<file path="src/rtl/adc_fill_acq_ctrl_pkg.sv">
`default_nettype none
// ============================================================================
// Package     : adc_acq_pkg
// Description : Shared types and constants for the ADC fill acquisition
//               controller. Build macro ADC_BURST10_EN selects 10-sample
//               bursts; otherwise bursts are 8 samples long.
// Revision    : 1.0 - initial release
// ============================================================================
package adc_acq_pkg;

    localparam int BURST_CNT_W = 24;

`ifdef ADC_BURST10_EN
    localparam int BURST_LEN = 10;
`else
    localparam int BURST_LEN = 8;
`endif

    localparam int SAMPLE_W = $clog2(BURST_LEN);

    typedef enum logic [2:0] {
        ST_IDLE = 3'd0,
        ST_SIZE = 3'd1,
        ST_LOAD = 3'd2,
        ST_ACQ  = 3'd3,
        ST_DONE = 3'd4
    } acq_state_e;

    localparam logic [1:0] FILL_NONE  = 2'b00;
    localparam logic [1:0] FILL_MUON  = 2'b01;
    localparam logic [1:0] FILL_LASER = 2'b10;
    localparam logic [1:0] FILL_PED   = 2'b11;

endpackage : adc_acq_pkg
`default_nettype wire

</file>
<file path="src/rtl/adc_fill_acq_ctrl_burst_counter.sv">
`default_nettype none
// ============================================================================
// Module      : adc_burst_counter
// Description : Sample-within-burst and burst counters for one fill, with a
//               flag marking the final sample of the final burst.
// Revision    : 1.0 - initial release
// ============================================================================
module adc_burst_counter
    import adc_acq_pkg::*;
(
    input  logic                   clk,
    input  logic                   reset,
    input  logic                   clr,
    input  logic                   inc,
    input  logic [BURST_CNT_W-1:0] fill_len,
    output logic                   last
);

    localparam logic [SAMPLE_W-1:0] c_sample_max = SAMPLE_W'(BURST_LEN - 1);

    logic [SAMPLE_W-1:0]    r_sample;
    logic [BURST_CNT_W-1:0] r_burst;
    logic                   w_sample_wrap;

    assign w_sample_wrap = (r_sample == c_sample_max);

    always_ff @(posedge clk) begin
        if (reset || clr) begin
            r_sample <= '0;
            r_burst  <= '0;
        end else if (inc) begin
            if (w_sample_wrap) begin
                r_sample <= '0;
                r_burst  <= r_burst + BURST_CNT_W'(1);
            end else begin
                r_sample <= r_sample + SAMPLE_W'(1);
            end
        end
    end

    // Only meaningful while fill_len is non-zero; zero-length fills never count.
    assign last = w_sample_wrap && (r_burst == (fill_len - BURST_CNT_W'(1)));

endmodule : adc_burst_counter
`default_nettype wire

</file>
<file path="src/rtl/adc_fill_acq_ctrl.sv">
`default_nettype none
// ============================================================================
// Module      : adc_fill_acq_ctrl
// Description : Per-channel fill acquisition controller: sizes the fill via the
//               fill-size mux, streams bursts into the channel buffer, then
//               holds a done/ack handshake. ADC_BURST10_EN selects 10-sample
//               bursts (default 8).
// Revision    : 1.0 - initial release
// ============================================================================
module adc_fill_acq_ctrl
    import adc_acq_pkg::*;
#(
    parameter int DATA_W = 12,
    parameter int ADDR_W = 28
) (
    input  logic                   clk,
    input  logic                   reset,
    input  logic                   trigger,
    input  logic [1:0]             fill_type,
    output logic [1:0]             mux_fill_type,
    output logic                   mux_enable,
    input  logic [BURST_CNT_W-1:0] num_fill_bursts,
    input  logic                   adc_valid,
    input  logic [DATA_W-1:0]      adc_data,
    output logic                   wr_en,
    output logic [ADDR_W-1:0]      wr_addr,
    output logic [DATA_W-1:0]      wr_data,
    output logic                   busy,
    output logic                   fill_done,
    input  logic                   done_ack,
    output logic [BURST_CNT_W-1:0] fill_len,
    output logic [BURST_CNT_W-1:0] fill_num,
    output logic [15:0]            trig_overrun
);

    localparam logic [2:0] S_IDLE = ST_IDLE;
    localparam logic [2:0] S_SIZE = ST_SIZE;
    localparam logic [2:0] S_LOAD = ST_LOAD;
    localparam logic [2:0] S_ACQ  = ST_ACQ;
    localparam logic [2:0] S_DONE = ST_DONE;

    logic [2:0]             r_state;
    logic [2:0]             w_state_nxt;
    logic                   w_write;
    logic                   w_last;
    logic                   w_start;

    logic [1:0]             r_mux_fill_type;
    logic                   r_mux_enable;
    logic                   r_wr_en;
    logic [ADDR_W-1:0]      r_wr_addr;
    logic [ADDR_W-1:0]      r_next_addr;
    logic [DATA_W-1:0]      r_wr_data;
    logic                   r_busy;
    logic                   r_fill_done;
    logic [BURST_CNT_W-1:0] r_fill_len;
    logic [BURST_CNT_W-1:0] r_fill_num;
    logic [15:0]            r_trig_overrun;

    assign w_start = (r_state == S_IDLE) && trigger;
    assign w_write = (r_state == S_ACQ) && adc_valid;

    adc_burst_counter u_burst_counter (
        .clk      (clk),
        .reset    (reset),
        .clr      (r_state == S_IDLE),
        .inc      (w_write),
        .fill_len (r_fill_len),
        .last     (w_last)
    );

    always_comb begin
        w_state_nxt = r_state;
        case (r_state)
            S_IDLE: if (trigger) w_state_nxt = S_SIZE;
            S_SIZE: w_state_nxt = S_LOAD;
            S_LOAD: w_state_nxt = (num_fill_bursts == '0) ? S_DONE : S_ACQ;
            S_ACQ:  if (w_write && w_last) w_state_nxt = S_DONE;
            S_DONE: if (done_ack) w_state_nxt = S_IDLE;
            default: w_state_nxt = S_IDLE;
        endcase
    end

    always_ff @(posedge clk) begin
        if (reset) begin
            r_state         <= S_IDLE;
            r_mux_fill_type <= '0;
            r_mux_enable    <= 1'b0;
            r_wr_en         <= 1'b0;
            r_wr_addr       <= '0;
            r_next_addr     <= '0;
            r_wr_data       <= '0;
            r_busy          <= 1'b0;
            r_fill_done     <= 1'b0;
            r_fill_len      <= '0;
            r_fill_num      <= '0;
            r_trig_overrun  <= '0;
        end else begin
            r_state      <= w_state_nxt;
            r_busy       <= (w_state_nxt != S_IDLE);
            r_fill_done  <= (w_state_nxt == S_DONE);
            r_mux_enable <= w_start;
            r_wr_en      <= w_write;

            if (w_start) begin
                r_mux_fill_type <= fill_type;
            end

            if (r_state == S_LOAD) begin
                r_fill_len <= num_fill_bursts;
            end

            // Address restarts at zero every time the controller sits idle.
            if (w_write) begin
                r_wr_addr   <= r_next_addr;
                r_wr_data   <= adc_data;
                r_next_addr <= r_next_addr + ADDR_W'(1);
            end else if (r_state == S_IDLE) begin
                r_wr_addr   <= '0;
                r_next_addr <= '0;
            end

            if ((r_state == S_DONE) && done_ack) begin
                r_fill_num <= r_fill_num + BURST_CNT_W'(1);
            end

            if (trigger && (r_state != S_IDLE) && (r_trig_overrun != 16'hFFFF)) begin
                r_trig_overrun <= r_trig_overrun + 16'd1;
            end
        end
    end

    assign mux_fill_type = r_mux_fill_type;
    assign mux_enable    = r_mux_enable;
    assign wr_en         = r_wr_en;
    assign wr_addr       = r_wr_addr;
    assign wr_data       = r_wr_data;
    assign busy          = r_busy;
    assign fill_done     = r_fill_done;
    assign fill_len      = r_fill_len;
    assign fill_num      = r_fill_num;
    assign trig_overrun  = r_trig_overrun;

endmodule : adc_fill_acq_ctrl
`default_nettype wire

</file>
<file path="config.mk">
export PLATFORM = ihp-sg13g2
export DESIGN_NAME = adc_fill_acq_ctrl
export DESIGN_NICKNAME = d
export VERILOG_FILES = /design/src/rtl/adc_fill_acq_ctrl_pkg.sv /design/src/rtl/adc_fill_acq_ctrl_burst_counter.sv /design/src/rtl/adc_fill_acq_ctrl.sv
export SDC_FILE = /design/constraint.sdc
export NUM_CORES = 1
export LEC_CHECK = 0
export CAP_MARGIN = 10
export CELL_PAD_IN_SITES_DETAIL_PLACEMENT = 1
export CELL_PAD_IN_SITES_GLOBAL_PLACEMENT = 2
export CORE_ASPECT_RATIO = 1.2
export CORE_MARGIN = 20
export CORE_UTILIZATION = 38
export CTS_CLUSTER_DIAMETER = 100
export DETAILED_ROUTE_END_ITERATION = 8
export DONT_BUFFER_PORTS = 1
export PLACE_DENSITY = 0.89
export SETUP_SLACK_MARGIN = 0.1
export SYNTH_ARGS = -nofsm -noshare
export SYNTH_HDL_FRONTEND = slang
export SYNTH_HIERARCHICAL = 1
export SYNTH_SLANG_ARGS = --single-unit
export TNS_END_PERCENT = 100
</file>
<file path="constraint.sdc">
create_clock -name clk -period 2.3 [get_ports clk]
set_clock_uncertainty 0.1 [all_clocks]
set_input_delay 0.23 -clock clk [delete_from_list [all_inputs] [get_ports clk]]
set_output_delay 0.23 -clock clk [all_outputs]
set_load 0.01 [all_outputs]
</file>
<file path="ihp-sg13g2_excerpts/config.mk">
# Excerpt of ihp-sg13g2/config.mk
# A value set with ?= is a default, which the design's own settings replace.
export DONT_USE_CELLS += \
sg13g2_lgcp_1 \
sg13g2_sighold \
sg13g2_slgcp_1 \
sg13g2_dfrbp_2
export MIN_ROUTING_LAYER    ?= Metal2
export MAX_ROUTING_LAYER    ?= Metal5
</file>
<file path="ihp-sg13g2_excerpts/tech.lef">
# Excerpt of ihp-sg13g2/lef/sg13g2_tech.lef
LAYER Metal1
  TYPE ROUTING ;
  DIRECTION HORIZONTAL ;
  PITCH 0.42 ;
  WIDTH 0.16 ;
END Metal1
LAYER Metal2
  TYPE ROUTING ;
  DIRECTION VERTICAL ;
  PITCH 0.48 ;
  WIDTH 0.20 ;
END Metal2
LAYER Metal3
  TYPE ROUTING ;
  DIRECTION HORIZONTAL ;
  PITCH 0.42 ;
  WIDTH 0.20 ;
END Metal3
LAYER Metal4
  TYPE ROUTING ;
  DIRECTION VERTICAL ;
  PITCH 0.48 ;
  WIDTH 0.20 ;
END Metal4
LAYER Metal5
  TYPE ROUTING ;
  DIRECTION HORIZONTAL ;
  PITCH 0.42 ;
  WIDTH 0.20 ;
END Metal5
# Excerpt of ihp-sg13g2/lef/sg13g2_stdcell.lef
SITE CoreSite
  CLASS CORE ;
  SIZE 0.48 BY 3.78 ;
END CoreSite
</file>
<file path="ihp-sg13g2_excerpts/setRC.tcl">
# Excerpt of ihp-sg13g2/setRC.tcl
# kohm/um and pF/um, for estimates until the routed wires are extracted.
set_layer_rc -layer Metal2 -resistance 2.53519E-03 -capacitance 1.69121E-04
set_layer_rc -layer Metal3 -resistance 1.54329E-03 -capacitance 1.82832E-04
set_layer_rc -layer Metal4 -resistance 6.31424E-04 -capacitance 1.66454E-04
set_layer_rc -layer Metal5 -resistance 6.84051E-04 -capacitance 8.57431E-05
set_wire_rc -signal -resistance 2.07259E-03 -capacitance 1.73072E-04
set_wire_rc -clock -resistance 2.48603E-03 -capacitance 1.44812E-04
</file>
<file path="ihp-sg13g2_excerpts/cells.lib">
/* Parts of the Liberty data used for synthesis and timing (excerpt, values as in the source).
   Cells: for some kinds of gate, the type with the most instances after synthesis (run 1). Some
   cells of the worst setup path after synthesis (run 1) are included. Some of that path's arcs have
   their delay table, with only the index points near the path's slews and loads. Where several
   tables fit an arc's edges, the slowest sets its delay; tables that set no delay on this path are
   left out. Other cells, attributes and tables are omitted. */
/* ihp-sg13g2/lib/sg13g2_stdcell_typ_1p20V_25C.lib */
library (sg13g2_stdcell_typ_1p20V_25C) {
  delay_model : table_lookup;
  capacitive_load_unit (1,pf);
  leakage_power_unit : "1pW";
  time_unit : "1ns";
  voltage_unit : "1V";
  nom_temperature : 25;
  nom_voltage : 1.2;
  operating_conditions (sg13g2_stdcell_typ_1p20V_25C) {
    process : 1;
    temperature : 25;
    voltage : 1.2;
  }
  lu_table_template (TIMING_DELAY_7x7ds1) {
    variable_1 : input_net_transition;
    variable_2 : total_output_net_capacitance;
  }
  cell (sg13g2_buf_8) {
    area : 23.5872;
    pin (X) {
      direction : "output";
      function : "A";
      max_capacitance : 2.4;
      timing () {
        related_pin : "A";
        timing_sense : positive_unate;
        timing_type : combinational;
        cell_rise (TIMING_DELAY_7x7ds1) {
          index_1 ("0.0186, 0.0966");
          index_2 ("0.001, 0.1872");
          values ( \
            "0.0558704, 0.128711", \
            "0.0936785, 0.167695" \
          );
        }
      }
    }
    pin (A) {
      direction : "input";
      capacitance : 0.00856578;
      rise_capacitance : 0.00870885;
      fall_capacitance : 0.00842272;
    }
  }
  cell (sg13g2_dfrbpq_1) {
    area : 48.9888;
    cell_leakage_power : 510.516;
    pin (Q) {
      direction : "output";
      function : "IQ";
      max_capacitance : 0.3;
      timing () {
        related_pin : "CLK";
        timing_sense : non_unate;
        timing_type : rising_edge;
        cell_rise (TIMING_DELAY_7x7ds1) {
          index_1 ("0.0186, 0.0966, 0.174");
          index_2 ("0.001, 0.0234");
          values ( \
            "0.156312, 0.221556", \
            "0.193883, 0.259702", \
            "0.219552, 0.28525" \
          );
        }
      }
    }
    pin (CLK) {
      direction : "input";
      capacitance : 0.00276968;
      rise_capacitance : 0.00296935;
      fall_capacitance : 0.00253673;
    }
    pin (D) {
      direction : "input";
      capacitance : 0.00141962;
      rise_capacitance : 0.00140953;
      fall_capacitance : 0.00142972;
    }
    pin (RESET_B) {
      direction : "input";
      capacitance : 0.00508666;
      rise_capacitance : 0.00509659;
      fall_capacitance : 0.00507838;
    }
    ff (IQ,IQN) {
      clear : "RESET_B'";
      clocked_on : "CLK";
      next_state : "D";
    }
  }
  cell (sg13g2_inv_2) {
    area : 7.2576;
    pin (Y) {
      direction : "output";
      function : "!(A)";
      max_capacitance : 0.6;
      timing () {
        related_pin : "A";
        timing_sense : negative_unate;
        timing_type : combinational;
        cell_rise (TIMING_DELAY_7x7ds1) {
          index_1 ("0.0186, 0.0966");
          index_2 ("0.001, 0.0468");
          values ( \
            "0.0178818, 0.0843021", \
            "0.0336635, 0.126716" \
          );
        }
      }
    }
    pin (A) {
      direction : "input";
      capacitance : 0.00567488;
      rise_capacitance : 0.0057764;
      fall_capacitance : 0.00557335;
    }
  }
  cell (sg13g2_nand2_1) {
    area : 7.2576;
    cell_leakage_power : 81.2456;
    pin (Y) {
      direction : "output";
      function : "!(A*B)";
      max_capacitance : 0.3;
      timing () {
        related_pin : "A";
        timing_sense : negative_unate;
        timing_type : combinational;
        cell_fall (TIMING_DELAY_7x7ds1) {
          index_1 ("0.0186, 0.0966");
          index_2 ("0.001, 0.0234, 0.039");
          values ( \
            "0.0301493, 0.124142, 0.187883", \
            "0.0529312, 0.165599, 0.230177" \
          );
        }
      }
    }
    pin (A) {
      direction : "input";
      capacitance : 0.00288593;
      rise_capacitance : 0.00292764;
      fall_capacitance : 0.00284422;
    }
    pin (B) {
      direction : "input";
      capacitance : 0.00297812;
      rise_capacitance : 0.00309603;
      fall_capacitance : 0.0028602;
    }
  }
  cell (sg13g2_nor2_1) {
    area : 7.2576;
    cell_leakage_power : 82.9235;
    pin (Y) {
      direction : "output";
      function : "!(A+B)";
      max_capacitance : 0.3;
    }
    pin (A) {
      direction : "input";
      capacitance : 0.00304068;
      rise_capacitance : 0.00301218;
      fall_capacitance : 0.00306918;
    }
    pin (B) {
      direction : "input";
      capacitance : 0.00291906;
      rise_capacitance : 0.00299277;
      fall_capacitance : 0.00284534;
    }
  }
  cell (sg13g2_nor2b_1) {
    area : 9.072;
    pin (Y) {
      direction : "output";
      function : "!(A+!B_N)";
      max_capacitance : 0.3;
      timing () {
        related_pin : "B_N";
        timing_sense : positive_unate;
        timing_type : combinational;
        cell_rise (TIMING_DELAY_7x7ds1) {
          index_1 ("0.0186, 0.0966");
          index_2 ("0.001, 0.0234");
          values ( \
            "0.0718906, 0.203199", \
            "0.105429, 0.236985" \
          );
        }
      }
    }
    pin (A) {
      direction : "input";
      capacitance : 0.00292348;
      rise_capacitance : 0.00299738;
      fall_capacitance : 0.00284958;
    }
    pin (B_N) {
      direction : "input";
      capacitance : 0.00226593;
      rise_capacitance : 0.00229613;
      fall_capacitance : 0.00223574;
    }
  }
  cell (sg13g2_or4_2) {
    area : 16.3296;
    pin (X) {
      direction : "output";
      function : "(A+B+C+D)";
      max_capacitance : 0.6;
      timing () {
        related_pin : "A";
        timing_sense : positive_unate;
        timing_type : combinational;
        cell_fall (TIMING_DELAY_7x7ds1) {
          index_1 ("0.0966, 0.174, 0.3294");
          index_2 ("0.001, 0.0468, 0.078");
          values ( \
            "0.257882, 0.363022, 0.408834", \
            "0.277402, 0.382876, 0.428377", \
            "0.308257, 0.41523, 0.461024" \
          );
        }
      }
    }
    pin (A) {
      direction : "input";
      capacitance : 0.00256792;
      rise_capacitance : 0.0025786;
      fall_capacitance : 0.00255723;
    }
    pin (B) {
      direction : "input";
      capacitance : 0.00249513;
      rise_capacitance : 0.00252724;
      fall_capacitance : 0.00246302;
    }
    pin (C) {
      direction : "input";
      capacitance : 0.0024635;
      rise_capacitance : 0.00251222;
      fall_capacitance : 0.00241478;
    }
    pin (D) {
      direction : "input";
      capacitance : 0.00237806;
      rise_capacitance : 0.00248319;
      fall_capacitance : 0.00227294;
    }
  }
  cell (sg13g2_xor2_1) {
    area : 14.5152;
    pin (X) {
      direction : "output";
      function : "(A^B)";
      max_capacitance : 0.3;
      timing () {
        related_pin : "B";
        timing_sense : positive_unate;
        timing_type : combinational;
        when : "!A";
        cell_fall (TIMING_DELAY_7x7ds1) {
          index_1 ("0.0186, 0.0966, 0.174");
          index_2 ("0.001, 0.0234");
          values ( \
            "0.0809645, 0.141876", \
            "0.112178, 0.174534", \
            "0.133433, 0.197358" \
          );
        }
      }
    }
    pin (A) {
      direction : "input";
      capacitance : 0.00574527;
      rise_capacitance : 0.00581365;
      fall_capacitance : 0.00567688;
    }
    pin (B) {
      direction : "input";
      capacitance : 0.00513561;
      rise_capacitance : 0.00521677;
      fall_capacitance : 0.00505445;
    }
  }
}
</file>
### The excerpt's cells in the synthesized netlist (run 1)

Instances and area
* dfrbpq_1: count 167, total area 8181.1 µm²
* nand2_1: count 126, total area 914.5 µm²
* nor2_1: count 87, total area 631.4 µm²
* xor2_1: count 37, total area 537.1 µm²
* nor2b_1: count 9, total area 81.6 µm²
* buf_8: count 3, total area 70.8 µm²
* or4_2: count 1, total area 16.3 µm²
* inv_2: count 1, total area 7.3 µm²
* types not in the excerpt (31): count 506, total area 5334.9 µm²
* all cells: count 937, total area 15774.9 µm²

### Cell delays on the worst setup path before layout (run 1)

OpenSTA, ideal clock, no wires.

* path type: register to register
* clock arrival at the launching flip-flop: 0.0000 ns

Arc by arc
* dfrbpq_1: pins CLK to Q, edges rise to rise, input transition 0.0000 ns, load capacitance 0.0087 pF, cell delay 0.1698 ns
* buf_8: pins A to X, edges rise to rise, input transition 0.0467 ns, load capacitance 0.0268 pF, cell delay 0.0796 ns
* nor2b_1: pins B_N to Y, edges rise to rise, input transition 0.0280 ns, load capacitance 0.0091 pF, cell delay 0.1236 ns
* nand2_1: pins A to Y, edges rise to fall, input transition 0.0950 ns, load capacitance 0.0026 pF, cell delay 0.0604 ns
* buf_2: pins A to X, edges fall to fall, input transition 0.0419 ns, load capacitance 0.0306 pF, cell delay 0.1119 ns
* inv_2: pins A to Y, edges fall to rise, input transition 0.0589 ns, load capacitance 0.0311 pF, cell delay 0.0788 ns
* buf_1: pins A to X, edges rise to rise, input transition 0.0750 ns, load capacitance 0.0417 pF, cell delay 0.1910 ns
* and4_2: pins B to X, edges rise to rise, input transition 0.1776 ns, load capacitance 0.0144 pF, cell delay 0.2436 ns
* nand4_1: pins D to Y, edges rise to fall, input transition 0.0661 ns, load capacitance 0.0197 pF, cell delay 0.2486 ns
* or4_2: pins A to X, edges fall to fall, input transition 0.2473 ns, load capacitance 0.0138 pF, cell delay 0.3217 ns
* nor4_2: pins B to Y, edges fall to rise, input transition 0.0715 ns, load capacitance 0.0200 pF, cell delay 0.2377 ns
* nand4_1: pins D to Y, edges rise to fall, input transition 0.2369 ns, load capacitance 0.0050 pF, cell delay 0.1719 ns
* xor2_1: pins B to X, edges fall to fall, input transition 0.1059 ns, load capacitance 0.0028 pF, cell delay 0.1199 ns
* nor2_1: pins B to Y, edges fall to rise, input transition 0.0534 ns, load capacitance 0.0014 pF, cell delay 0.0482 ns

* arrival time: 2.2066 ns
* data required time: 2.0778 ns
* path slack: -0.1288 ns

==> results of run 1 <==
synthesized netlist by cell type (all sizes together), types with 2 or more instances:
cell type and n:
a21o 7, a21oi 69, a22oi 34, and2 12
and3 12, and4 3, buf 52, dfrbpq 167
inv 54, mux2 11, mux4 2, nand2 126
nand2b 9, nand3 34, nand3b 7, nand4 35
nor2 87, nor2b 9, nor3 34, nor4 19
o21ai 31, or2 10, or3 16, or4 8
tiehi 2, xnor2 49, xor2 37
critical path, delay by kind of cell, from the launching register on:
kind | cells | cell delay (ns)
compound gates | 5 | 0.43
buf+inv | 2 | 0.22
mux | 2 | 0.30
flops | 1 | 0.17
simple gates | 5 | 0.85
logic make-up (layout without fill, tap and decap cells):
kind of cell              Yosys count  count (layout)  share of synthesized area [%]
AOI/OAI and AO/OA                 142             142                           8.74
xor gates and xnor gates           86              86                           7.91
other                               2             167                         0.0920
buffers and inverters             106             266                           5.37
muxes                              13              13                           1.75
DFF                               167             167                           51.9
and+or+nand+nor                   421             421                           24.3
layout by cell type, fill, tap and decap left out, types with 2 or more instances in the layout:
cell type,netlist,routed
nor4_2,7,10
a21oi_2,0,2
a22oi_1,34,34
nor2b_1,9,9
buf_8,3,33
xnor2_1,49,49
and4_1,2,2
buf_2,9,8
a21oi_1,69,67
or3_1,15,14
buf_1,30,75
nand3_1,34,34
or3_2,1,2
inv_1,52,59
a21o_1,7,7
inv_4,1,2
tiehi,2,167
o21ai_1,31,31
nand4_1,35,35
nand3b_1,7,7
nand2_1,126,123
and3_1,12,12
and2_1,12,11
nor2_1,87,87
mux4_1,2,2
nand2_2,0,3
xor2_1,37,37
nor4_1,12,9
nor3_2,4,6
or2_1,10,10
nor3_1,30,28
or4_1,7,7
nand2b_1,9,9
mux2_1,11,11
dlygate4sd3_1,0,73
dfrbpq_1,167,167
buf_16,1,16
state kept, by name, indices dropped and copies added, names as in the netlist, 2 cells and up:
| register | count |
|---|---|
| fill_len | 24 |
| wr_addr | 28 |
| r_state | 3 |
| mux_fill_type | 2 |
| u_burst_counter/r_burst | 24 |
| r_next_addr | 28 |
| u_burst_counter/r_sample | 3 |
| trig_overrun | 16 |
| fill_num | 24 |
| wr_data | 12 |
layer usage:
metal   up-vias  part of all wire [%]  GRT usage [%]
Metal3      122                    39           11.5
Metal2     3347                    58           22.1
Metal5        -                     0              0
Metal4        0                   2.9          0.392
Metal1     3822                     -              -
path summary, 6_finish.rpt:
path,startpoint,endpoint,slack (ns),cells after the start
max reg2reg,fill_len[7]$_SDFFE_PP0P_,busy$_SDFF_PP0_,0.09,14
max,fill_len[7]$_SDFFE_PP0P_,busy$_SDFF_PP0_,0.09,14
min reg2reg,r_next_addr[26]$_SDFFE_PP0P_,wr_addr[26]$_SDFFE_PP0P_,0.22,2
min,reset,r_state[0]$_SDFF_PP0_,-0.03,2
stage by stage:
stage | TNS, ns | instances | setup WS (ns) | area (um2)
after floorplan | 0 | 1102 | 0.107 | 17000
after global placement | -0.0189 | 1107 | -0.0189 | 16900
after detailed placement | -0.0641 | 1107 | -0.0641 | 16900
after CTS | 0 | 1246 | 0.0869 | 19700
after global routing | -0.397 | 1262 | -0.0999 | 19900
final | 0 | 1262 | 0.0897 | 19900
report_power, final:
group          internal, mW  switching [mW]  total (mW)
clock                  2.07           0.973        3.05
sequential             4.00          0.0313        4.03
combinational         0.273           0.348       0.621
total                  6.34            1.35        7.70
repair_timing:
item / in CTS / in global routing
resized for setup: 10 / 8
hold buffers: 73 / 0
endpoints found under the setup margin: 3 / 24
cloned: 0 / 0
setup buffers: 10 / 3
pin swaps: 8 / 7
endpoints found under the hold margin: 105 / 0
area by class of cell:
class | count | share of cell area (%)
Clock buffer | 49 | 7.58
Clock inverter | 7 | 0.192
Inverter | 54 | 1.54
Multi-Input combinational cell | 662 | 34.3
Sequential cell | 167 | 41.2
Tie cell | 167 | 6.10
Timing Repair Buffer | 156 | 9.11
==> out/qor.yml, run 1 <==
critical_path:
  critPathArrivalTime_ns: 2.35
  endpoint_kind: "flip-flop"
  critPathMaxFanout: 4
  crit_path_cell_trace: "or4_1 > buf_1 > or3_1 > mux2_1 > nor3_2 > o21ai_1 > a21o_1 > nor4_2 > buf_2 > nand3_1 > mux2_1 > o21ai_1 > o21ai_1 > o21ai_1"
  crit_top_cell: "o21ai_1"
  critical-path-slowest-cell: "or4_1"
  crit_type: "reg -> reg"
  startpoint_type: "flip-flop"
  cp.required_ns: 2.44
  max_stage_delay_ns: 0.28
timing:
  slew_headroom_pct: 78.7
  max_freq_mhz: 452
  tightest_slew_ns: 0.535
  setup_viol: 0
  rsz0062_at_grt: "true"
  holdWs_ns: -0.0261
  drv_fanout: 1
  slew_violations: 0
  finalHoldViolations: 3
  period_needed_ns: 2.21
  post-route-period-util_pct: 96.1
route:
  via_per_inst: 5.78
  drc: 0
  drt-pass1-iter-count: 4
  wl_metal2_mm: 22.0
  drt.antenna.violating_nets: 0
  totalWireLength_mm: 37.6
  vias: 7291
  drtIter0Drc: 300
  wl_metal3_mm: 14.5
  metal4_length_mm: 1.08
  routedWlPerCell_um: 29.8
floorplanning:
  rows: 58
  die_w_um: 226
  core_mm2: 0.0407
  start_util_pct: 38.7
  io_pins: 153
  die-area_mm2: 0.0595
  die_h_um: 263
  n_tap_cell: 0
layout:
  diodes: 0
  nFillCells: 2754
  finalCoreUtilization_pct: 48.8
  synthToLayoutAreaGrowth_pct: 25.9
  regArea_mm2: 0.00818
  nets: 1300
  multi_input_area_mm2: 0.00681
  layout-drive-gt1-share_pct: 6.74
power:
  total_power_mw: 7.70
  power.density_mw_per_mm2: 388
  peakVddDrop_v: 0.00553
  power_leakage_nw: 1290
grt:
  grt_pass1_vias: 7533
  antenna_found_initial: 0
  grtUsageTotal_pct: 8.20
  grt_pass1_wl_mm: 56.0
  grt_overflow: 0
  grt_start_max_net_pins: 76
yosys:
  synth_top_cell_by_area: "dfrbpq_1"
  yosys-top-cells-area: "dfrbpq_1 52%, nand2_1 5.8%, xnor2_1 4.5%"
  seq_area_frac_synth_pct: 51.9
  ys_warn_count: 4
  synthCells: 937
  netlist_area_mm2: 0.0158
  synth.top_cell.area_share_pct: 51.9
  yosysUniqueCellTypes: 39
  syn-mean-instance-area_um2: 16.8
  ys.flop_type: "dfrbpq_1"
  synth-seq-cells: 167
status:
  violations: "negative hold slack, max-fanout violations"
  status: "finished with violations"
clock_tree:
  clk_pin_slew_ns: 0.03
  htreeDepth: 5
  cts_buffers: 49
  root_buffer: "buf_8"
  clock-sinks: 167
  cts_buffer_depth: 3
  cts_tree: "built"
  clock_latency_ns: 0.37
hold_path:
  hold_class: "in -> reg"
placed_design:
  globalplace.congestion: 0.528
  io_buffers: 0
  hpwl_mm: 26.4
run:
  max-cap-violations: 0
(Power assumes the default switching activity.)
==> run 2: changes to the inputs <==
--- a/config.mk
+++ b/config.mk
@@ -5,16 +5,17 @@
 export SDC_FILE = /design/constraint.sdc
 export NUM_CORES = 1
 export LEC_CHECK = 0
+export ABC_AREA = 1
+export BUFFER_PORTS_ARGS = -buffer_cell sg13g2_buf_1
 export CAP_MARGIN = 10
 export CELL_PAD_IN_SITES_DETAIL_PLACEMENT = 1
 export CELL_PAD_IN_SITES_GLOBAL_PLACEMENT = 2
 export CORE_ASPECT_RATIO = 1.2
 export CORE_MARGIN = 20
-export CORE_UTILIZATION = 38
+export CORE_UTILIZATION = 33
 export CTS_CLUSTER_DIAMETER = 100
 export DETAILED_ROUTE_END_ITERATION = 8
-export DONT_BUFFER_PORTS = 1
-export PLACE_DENSITY = 0.89
+export PLACE_DENSITY = 0.88
 export SETUP_SLACK_MARGIN = 0.1
 export SYNTH_ARGS = -nofsm -noshare
 export SYNTH_HDL_FRONTEND = slang
==> out/qor.yml, run 2 <==
status:
  status: "finished with violations"  # unchanged
  violations: "max-fanout violations, negative setup slack"  # was negative hold slack, max-fanout violations
floorplanning:
  die-area_mm2: 0.0652  # was 0.0595 mm2
  core_mm2: 0.0452  # was 0.0407 mm2
  n_tap_cell: 0  # unchanged
  die_w_um: 236  # was 226 um
  start_util_pct: 33.8  # was 38.7%
  io_pins: 153  # unchanged
  rows: 61  # was 58
  die_h_um: 276  # was 263 um
hold_path:
  holdPathStages: 3  # was 2
  hold_class: "in -> reg"  # unchanged
grt:
  grt_overflow: 0  # unchanged
  antenna_found_initial: 0  # unchanged
  grtUsageTotal_pct: 7.71  # was 8.20%
  grt_pass1_wl_mm: 59.3  # was 56.0 mm
  grt_pass1_vias: 8716  # was 7533
  grt_start_max_net_pins: 17  # was 76
route:
  metal4_length_um: 725  # was 1.08 mm
  wl_metal2_mm: 22.3  # was 22.0 mm
  vias: 8357  # was 7291
  totalWireLength_mm: 38.6  # was 37.6 mm
  drc: 0  # unchanged
  drt.antenna.violating_nets: 0  # unchanged
  routedWlPerCell_um: 23.7  # was 29.8 um
  wl_metal3_mm: 15.5  # was 14.5 mm
  drtIter0Drc: 331  # was 300
  via_per_inst: 5.13  # was 5.78
  drt-pass1-iter-count: 4  # unchanged
  top_layer: "Metal4"  # unchanged
layout:
  final_common_cell: "buf_1"
  synthToLayoutAreaGrowth_pct: 41.5  # was 25.9%
  multi_input_area_mm2: 0.00620  # was 0.00681 mm2
  layout-drive-gt1-share_pct: 11.6  # was 6.74%
  nFillCells: 3281  # was 2754
  nets: 1665  # was 1300
  regArea_mm2: 0.00820  # was 0.00818 mm2
  diodes: 0  # unchanged
  final_area_mm2: 0.0216  # was 0.0199 mm2
  finalCoreUtilization_pct: 47.9  # was 48.8%
  layout_common_cells: "374 x buf_1, 167 x tiehi, 158 x dfrbpq_1"  # was 167 x dfrbpq_1, 167 x tiehi, 123 x nand2_1
critical_path:
  crit_type: "reg -> reg"  # unchanged
  critPathArrivalTime_ns: 2.91  # was 2.35 ns
  critical-path-slowest-cell: "dfrbpq_2"  # was or4_1
  endpoint_kind: "flip-flop"  # unchanged
  cp.required_ns: 2.46  # was 2.44 ns
  critPathMaxFanout: 2  # was 4
  startpoint_type: "flip-flop"  # unchanged
  max_stage_delay_ns: 0.18  # was 0.28 ns
  rr_worst_depth: 33  # was 14
  crit_top_cell: "buf_1"  # was o21ai_1
yosys:
  syn-mean-instance-area_um2: 15.2  # was 16.8 um2
  synth_top_cell_by_area: "dfrbpq_1"  # unchanged
  ys.flop_type: "dfrbpq_1"  # unchanged
  yosysUniqueCellTypes: 32  # was 39
  synth_commonest_cells: "167 x dfrbpq_1, 139 x nand2_1, 136 x inv_1, 129 x nor2_1, 71 x nor3_1"  # was 167 x dfrbpq_1, 126 x nand2_1, 87 x nor2_1, 69 x a21oi_1, 52 x inv_1
  synthCells: 1003  # was 937
  netlist_area_mm2: 0.0153  # was 0.0158 mm2
  synth.most_common_cell: "dfrbpq_1"  # unchanged
  ys_warn_count: 4  # unchanged
  synth-seq-cells: 167  # unchanged
  synth.top_cell.area_share_pct: 53.5  # was 51.9%
  seq_area_frac_synth_pct: 53.5  # was 51.9%
  yosys-top-cells-area: "dfrbpq_1 54%, nand2_1 6.6%, nor2_1 6.1%"  # was dfrbpq_1 52%, nand2_1 5.8%, xnor2_1 4.5%
timing:
  slew_violations: 0  # unchanged
  rsz0062_at_grt: "true"  # unchanged
  tightest_slew_ns: 0.346  # was 0.535 ns
  final.setup.tns_ns: -3.64  # was 0 ns
  slew_headroom_pct: 86.2  # was 78.7%
  drv_fanout: 1  # unchanged
  setup_viol: 15  # was 0
  period_needed_ns: 2.75  # was 2.21 ns
  post-route-period-util_pct: 120  # was 96.1%
  max_freq_mhz: 364  # was 452 MHz
  setup_slack_ns: -0.451  # was 0.0897 ns
  finalHoldViolations: 0  # was 3
power:
  p_int_mw: 6.82  # was 6.34 mW
  p_comb_share_pct: 17.3  # was 8.1%
  total_power_mw: 8.83  # was 7.70 mW
  p_sw_share_pct: 22.7  # was 17.6%
  clkPwrFrac_pct: 34.9  # was 39.6%
  p_sw_mw: 2.00  # was 1.35 mW
  power.density_mw_per_mm2: 408  # was 388 mW/mm2
  share_seq_of_total_power_pct: 47.8  # was 52.4%
  power_leakage_nw: 1410  # was 1290 nW
  peakVddDrop_v: 0.00898  # was 0.00553 V
clock_tree:
  htreeDepth: 5  # unchanged
  cts_tree: "built"  # unchanged
  cts_buffer_depth: 3  # unchanged
  clock_latency_ns: 0.37  # about the same
  cts_buffers: 49  # unchanged
  clk_pin_slew_ns: 0.03  # about the same
  clock-sinks: 167  # unchanged
  root_buffer: "buf_8"  # unchanged
placed_design:
  hpwl_mm: 26.9  # was 26.4 mm
  dp_slack_ns: -0.265  # was -0.0641 ns
  globalplace.congestion: 0.522  # was 0.528
  placedInstanceArea_mm2: 0.0183  # was 0.0169 mm2
  io_buffers: 152  # was 0
run:
  max-cap-violations: 0  # unchanged
run 2: cell types whose count changed after synthesis, moves of 13 or more:
cell,previous run,this run
or3_1,15,1
o21ai_1,31,47
a221oi_1,1,17
xor2_1,37,4
xnor2_1,49,28
inv_1,52,136
nand2_1,126,139
nor3_1,30,71
nand4_1,35,18
nor2_1,87,129
run 2: final timing paths:
| path | from | to | slack (ns) |
|---|---|---|---|
| setup reg to reg | r_state[0]$_SDFF_PP0_ | busy$_SDFF_PP0_ | -0.45 |
| hold reg to reg | wr_addr[23]$_SDFFE_PP0P_ | wr_addr[23]$_SDFFE_PP0P_ | 0.21 |
| setup / recovery | r_state[0]$_SDFF_PP0_ | busy$_SDFF_PP0_ | -0.45 |
| hold / removal | num_fill_bursts[10] | fill_len[10]$_SDFFE_PP0P_ | 0.03 |
run 2: cell families (layout without fill, tap and decap cells):
logic type,Yosys count,count (layout),synth area share (%)
other cells,2,167,0.0950
buf+inv,183,643,7.27
xor+xnor,32,32,3.04
simple gates,467,467,26.1
flops,167,167,53.5
compound gates,152,152,9.99
run 2: power groups by stage:
stage | combinational (mW) | sequential (mW) | clock, mW
finish | 1.53 | 4.22 | 3.08
floorplan | 0.826 | 4.27 | 0
global placement | 1.28 | 4.25 | 0
detailed placement | 1.33 | 4.25 | 0
CTS | 1.47 | 4.22 | 3.13
global route | 1.72 | 4.23 | 3.28
run 2: routing by layer:
metal	up-vias	track usage [%]
Metal5	-	0
Metal4	0	0.0922
Metal3	111	11.2
Metal2	3754	20.5
Metal1	4492	-
run 2: metrics by stage:
stage          std cells  hold WS, ns
6_report            1628       0.0289
5_1_grt             1628       0.0130
4_1_cts             1599      0.00131
3_5_place_dp        1418        0.206
3_3_place_gp        1418        0.188
2_1_floorplan       1168        0.177
run 2: final cells by class:
| cell class | instances | area share (%) |
|---|---|---|
| repair buffers | 443 | 16.9 |
| multi-input cells | 651 | 28.7 |
| clock buffers | 50 | 6.99 |
| inverters | 143 | 3.77 |
| tie cells | 167 | 5.61 |
| clock inverters | 7 | 0.176 |
| flip-flops and latches | 167 | 37.9 |
run 2: what timing repair did:
action                     in CTS  in global routing
setup buffers                  87                 29
gates resized for setup        20                 52
hold buffers                   37                  0
setup endpoints to repair      14                 48
pin swaps                      25                 31
hold endpoints to repair       37                  0
run 2: critical path: cells and delay by family, from the launching register on:
kind / cells / cell delay, ns
compound gates: 1 / 0.07
flops: 1 / 0.18
simple gates: 3 / 0.27
buf+inv: 29 / 2.03
==> run 3: changes to the inputs <==
--- a/config.mk
+++ b/config.mk
@@ -5,14 +5,12 @@
 export SDC_FILE = /design/constraint.sdc
 export NUM_CORES = 1
 export LEC_CHECK = 0
-export ABC_AREA = 1
 export BUFFER_PORTS_ARGS = -buffer_cell sg13g2_buf_1
 export CAP_MARGIN = 10
 export CELL_PAD_IN_SITES_DETAIL_PLACEMENT = 1
 export CELL_PAD_IN_SITES_GLOBAL_PLACEMENT = 2
 export CORE_ASPECT_RATIO = 1.2
-export CORE_MARGIN = 20
-export CORE_UTILIZATION = 33
+export CORE_UTILIZATION = 34
 export CTS_CLUSTER_DIAMETER = 100
 export DETAILED_ROUTE_END_ITERATION = 8
 export PLACE_DENSITY = 0.88
==> out/qor.yml, run 3 (synthesis results as in run 1) <==
power:
  peakVddDrop_v: 0.00514  # was 0.00898 V
  p_sw_share_pct: 17.8  # was 22.7%
  p_sw_mw: 1.37  # was 2.00 mW
  power.density_mw_per_mm2: 379  # was 408 mW/mm2
  clkPwrFrac_pct: 39.6  # was 34.9%
  power_leakage_nw: 1580  # was 1410 nW
  p_int_mw: 6.33  # was 6.82 mW
  share_seq_of_total_power_pct: 52.3  # was 47.8%
  p_comb_share_pct: 8.1  # was 17.3%
  total_power_mw: 7.70  # was 8.83 mW
critical_path:
  max_stage_delay_ns: 0.21  # was 0.18 ns
  startpoint_type: "flip-flop"  # unchanged
  critical-path-slowest-cell: "or4_1"  # was dfrbpq_2
  crit_path_cell_trace: "or4_1 > buf_4 > nor4_2 > buf_2 > nand3_1 > nor2_2 > mux2_1 > a21oi_1 > nor4_2 > buf_2 > nand3_1 > mux2_1 > o21ai_1 > o21ai_1 > o21ai_1"
  rr_worst_depth: 15  # was 33
  cp_num_cells: 15  # was 33
  endpoint_kind: "flip-flop"  # unchanged
  crit_family: "simple AND/OR/NAND/NOR gates"  # was buffers and inverters
  critPathMaxFanout: 6  # was 2
  crit_type: "reg -> reg"  # unchanged
  crit_top_cell: "o21ai_1"  # was buf_1
  critPathArrivalTime_ns: 2.35  # was 2.91 ns
  cp.required_ns: 2.45  # was 2.46 ns
  cp.buffers_inverters: 3  # was 29
status:
  status: "finished with violations"  # unchanged
  violations: "max-fanout violations"  # was max-fanout violations, negative setup slack
route:
  drt-pass1-iter-count: 4  # unchanged
  metal4_length_um: 736  # was 725 um
  totalWireLength_mm: 36.9  # was 38.6 mm
  top_layer: "Metal4"  # unchanged
  wl_metal2_mm: 21.6  # was 22.3 mm
  wl_metal3_mm: 14.6  # was 15.5 mm
  vias: 7582  # was 8357
  drt.antenna.violating_nets: 0  # unchanged
  drtIter0Drc: 316  # was 331
  via_per_inst: 5.53  # was 5.13
  drc: 0  # unchanged
  routedWlPerCell_um: 26.9  # was 23.7 um
timing:
  finalHoldViolations: 0  # unchanged
  period_needed_ns: 2.20  # was 2.75 ns
  max_freq_mhz: 454  # was 364 MHz
  setup_viol: 0  # was 15
  drv_fanout: 1  # unchanged
  slew_headroom_pct: 83.5  # was 86.2%
  post-route-period-util_pct: 95.8  # was 120%
  tightest_slew_ns: 0.412  # was 0.346 ns
  final.setup.tns_ns: 0  # was -3.64 ns
  rsz0062_at_grt: "true"  # unchanged
  slew_violations: 0  # unchanged
layout:
  diodes: 0  # unchanged
  final_common_cell: "buf_1"  # unchanged
  layout_common_cells: "219 x buf_1, 167 x tiehi, 166 x dfrbpq_1"  # was 374 x buf_1, 167 x tiehi, 158 x dfrbpq_1
  nFillCells: 3218  # was 3281
  nets: 1410  # was 1665
  layout-drive-gt1-share_pct: 5.98  # was 11.6%
  synthToLayoutAreaGrowth_pct: 28.8  # was 41.5%
floorplanning:
  core_mm2: 0.0460  # was 0.0452 mm2
  die_w_um: 232  # was 236 um
  rows: 62  # was 61
  n_tap_cell: 0  # unchanged
  io_pins: 153  # unchanged
  die_h_um: 271  # was 276 um
  die-area_mm2: 0.0628  # was 0.0652 mm2
  start_util_pct: 34.3  # was 33.8%
clock_tree:
  cts_tree: "built"  # unchanged
  cts_buffer_depth: 3  # unchanged
  clock_latency_ns: 0.38  # was 0.37 ns
  clock-sinks: 167  # unchanged
  clk_pin_slew_ns: 0.03  # about the same
  root_buffer: "buf_8"  # unchanged
  cts_buffers: 49  # unchanged
  htreeDepth: 5  # unchanged
hold_path:
  hold_class: "in -> reg"  # unchanged
  holdPathStages: 2  # was 3
grt:
  grt_pass1_vias: 8084  # was 8716
  grt_pass1_wl_mm: 56.9  # was 59.3 mm
  antenna_found_initial: 0  # unchanged
  grt_start_max_net_pins: 17  # unchanged
  grt_overflow: 0  # unchanged
  grtUsageTotal_pct: 7.81  # was 7.71%
placed_design:
  globalplace.congestion: 0.525  # was 0.522
  io_buffers: 152  # unchanged
  hpwl_mm: 28.3  # was 26.9 mm
run:
  max-cap-violations: 0  # unchanged
run 3: cell types whose count changed in the layout (fill, tap and decap cells not counted), moves of 16 or more:
cell,before,now
buf_1,374,219
inv_1,138,59
nor2_1,119,86
xor2_1,4,37
nor3_1,55,29
nor3_2,30,5
buf_2,30,9
xnor2_1,28,49
nand2_2,21,1
nor2_2,21,1
nand4_1,18,35
a221oi_1,17,1
o21ai_1,47,31
run 3: final cells by class:
cell class	count	area, um2	area share [%]
flip-flops and latches	167	8180	40.3
inverters	54	305	1.50
clock inverters	7	38.1	0.188
repair buffers	266	2290	11.3
tie cells	167	1210	5.97
clock buffers	49	1500	7.41
multi-input cells	662	6780	33.4
run 3: per-layer routing:
layer   up-vias  track usage [%]
Metal4        0            0.274
Metal2     3467             21.2
Metal3       83             11.0
Metal1     4032                -
Metal5        -                0
run 3: path summary, 6_finish.rpt:
path | end | slack (ns) | startpoint
max | busy$_SDFF_PP0_ | 0.1 | fill_len[2]$_SDFFE_PP0P_
min | r_next_addr[14]$_SDFFE_PP0P_ | 0.03 | reset
max reg2reg | busy$_SDFF_PP0_ | 0.1 | fill_len[2]$_SDFFE_PP0P_
min reg2reg | wr_data[6]$_SDFFE_PP0P_ | 0.20 | wr_data[6]$_SDFFE_PP0P_
run 3: power by group through the flow:
stage                     combinational (mW)  clock (mW)  sequential, mW
final                                  0.622        3.05            4.03
after global routing                   0.688        3.23            4.03
after CTS                              0.606        3.10            4.03
after detailed placement               0.553           0            4.06
after global placement                 0.539           0            4.06
after floorplan                        0.371           0            4.07
run 3: timing repair:
action                     4_1_cts  5_1_grt
gates cloned                     0        0
setup buffers                    3        2
hold buffers                    37        0
hold endpoints to repair        37        0
resized for setup                3        6
pin swaps                        2        3
setup endpoints to repair        3        3
run 3: metrics by stage:
step | std cells | area [um2] | utilization, % | hold WS [ns] | setup slack (ns)
after global placement | 1274 | 18100 | 39.3 | 0.185 | 0.134
after global routing | 1372 | 20300 | 44.1 | 0.0269 | -0.0292
after detailed placement | 1274 | 18100 | 39.3 | 0.189 | -0.00660
after CTS | 1370 | 20300 | 44.0 | 0.00599 | 0.103
final | 1372 | 20300 | 44.1 | 0.0307 | 0.0959
after floorplan | 1102 | 17000 | - | 0.186 | 0.107
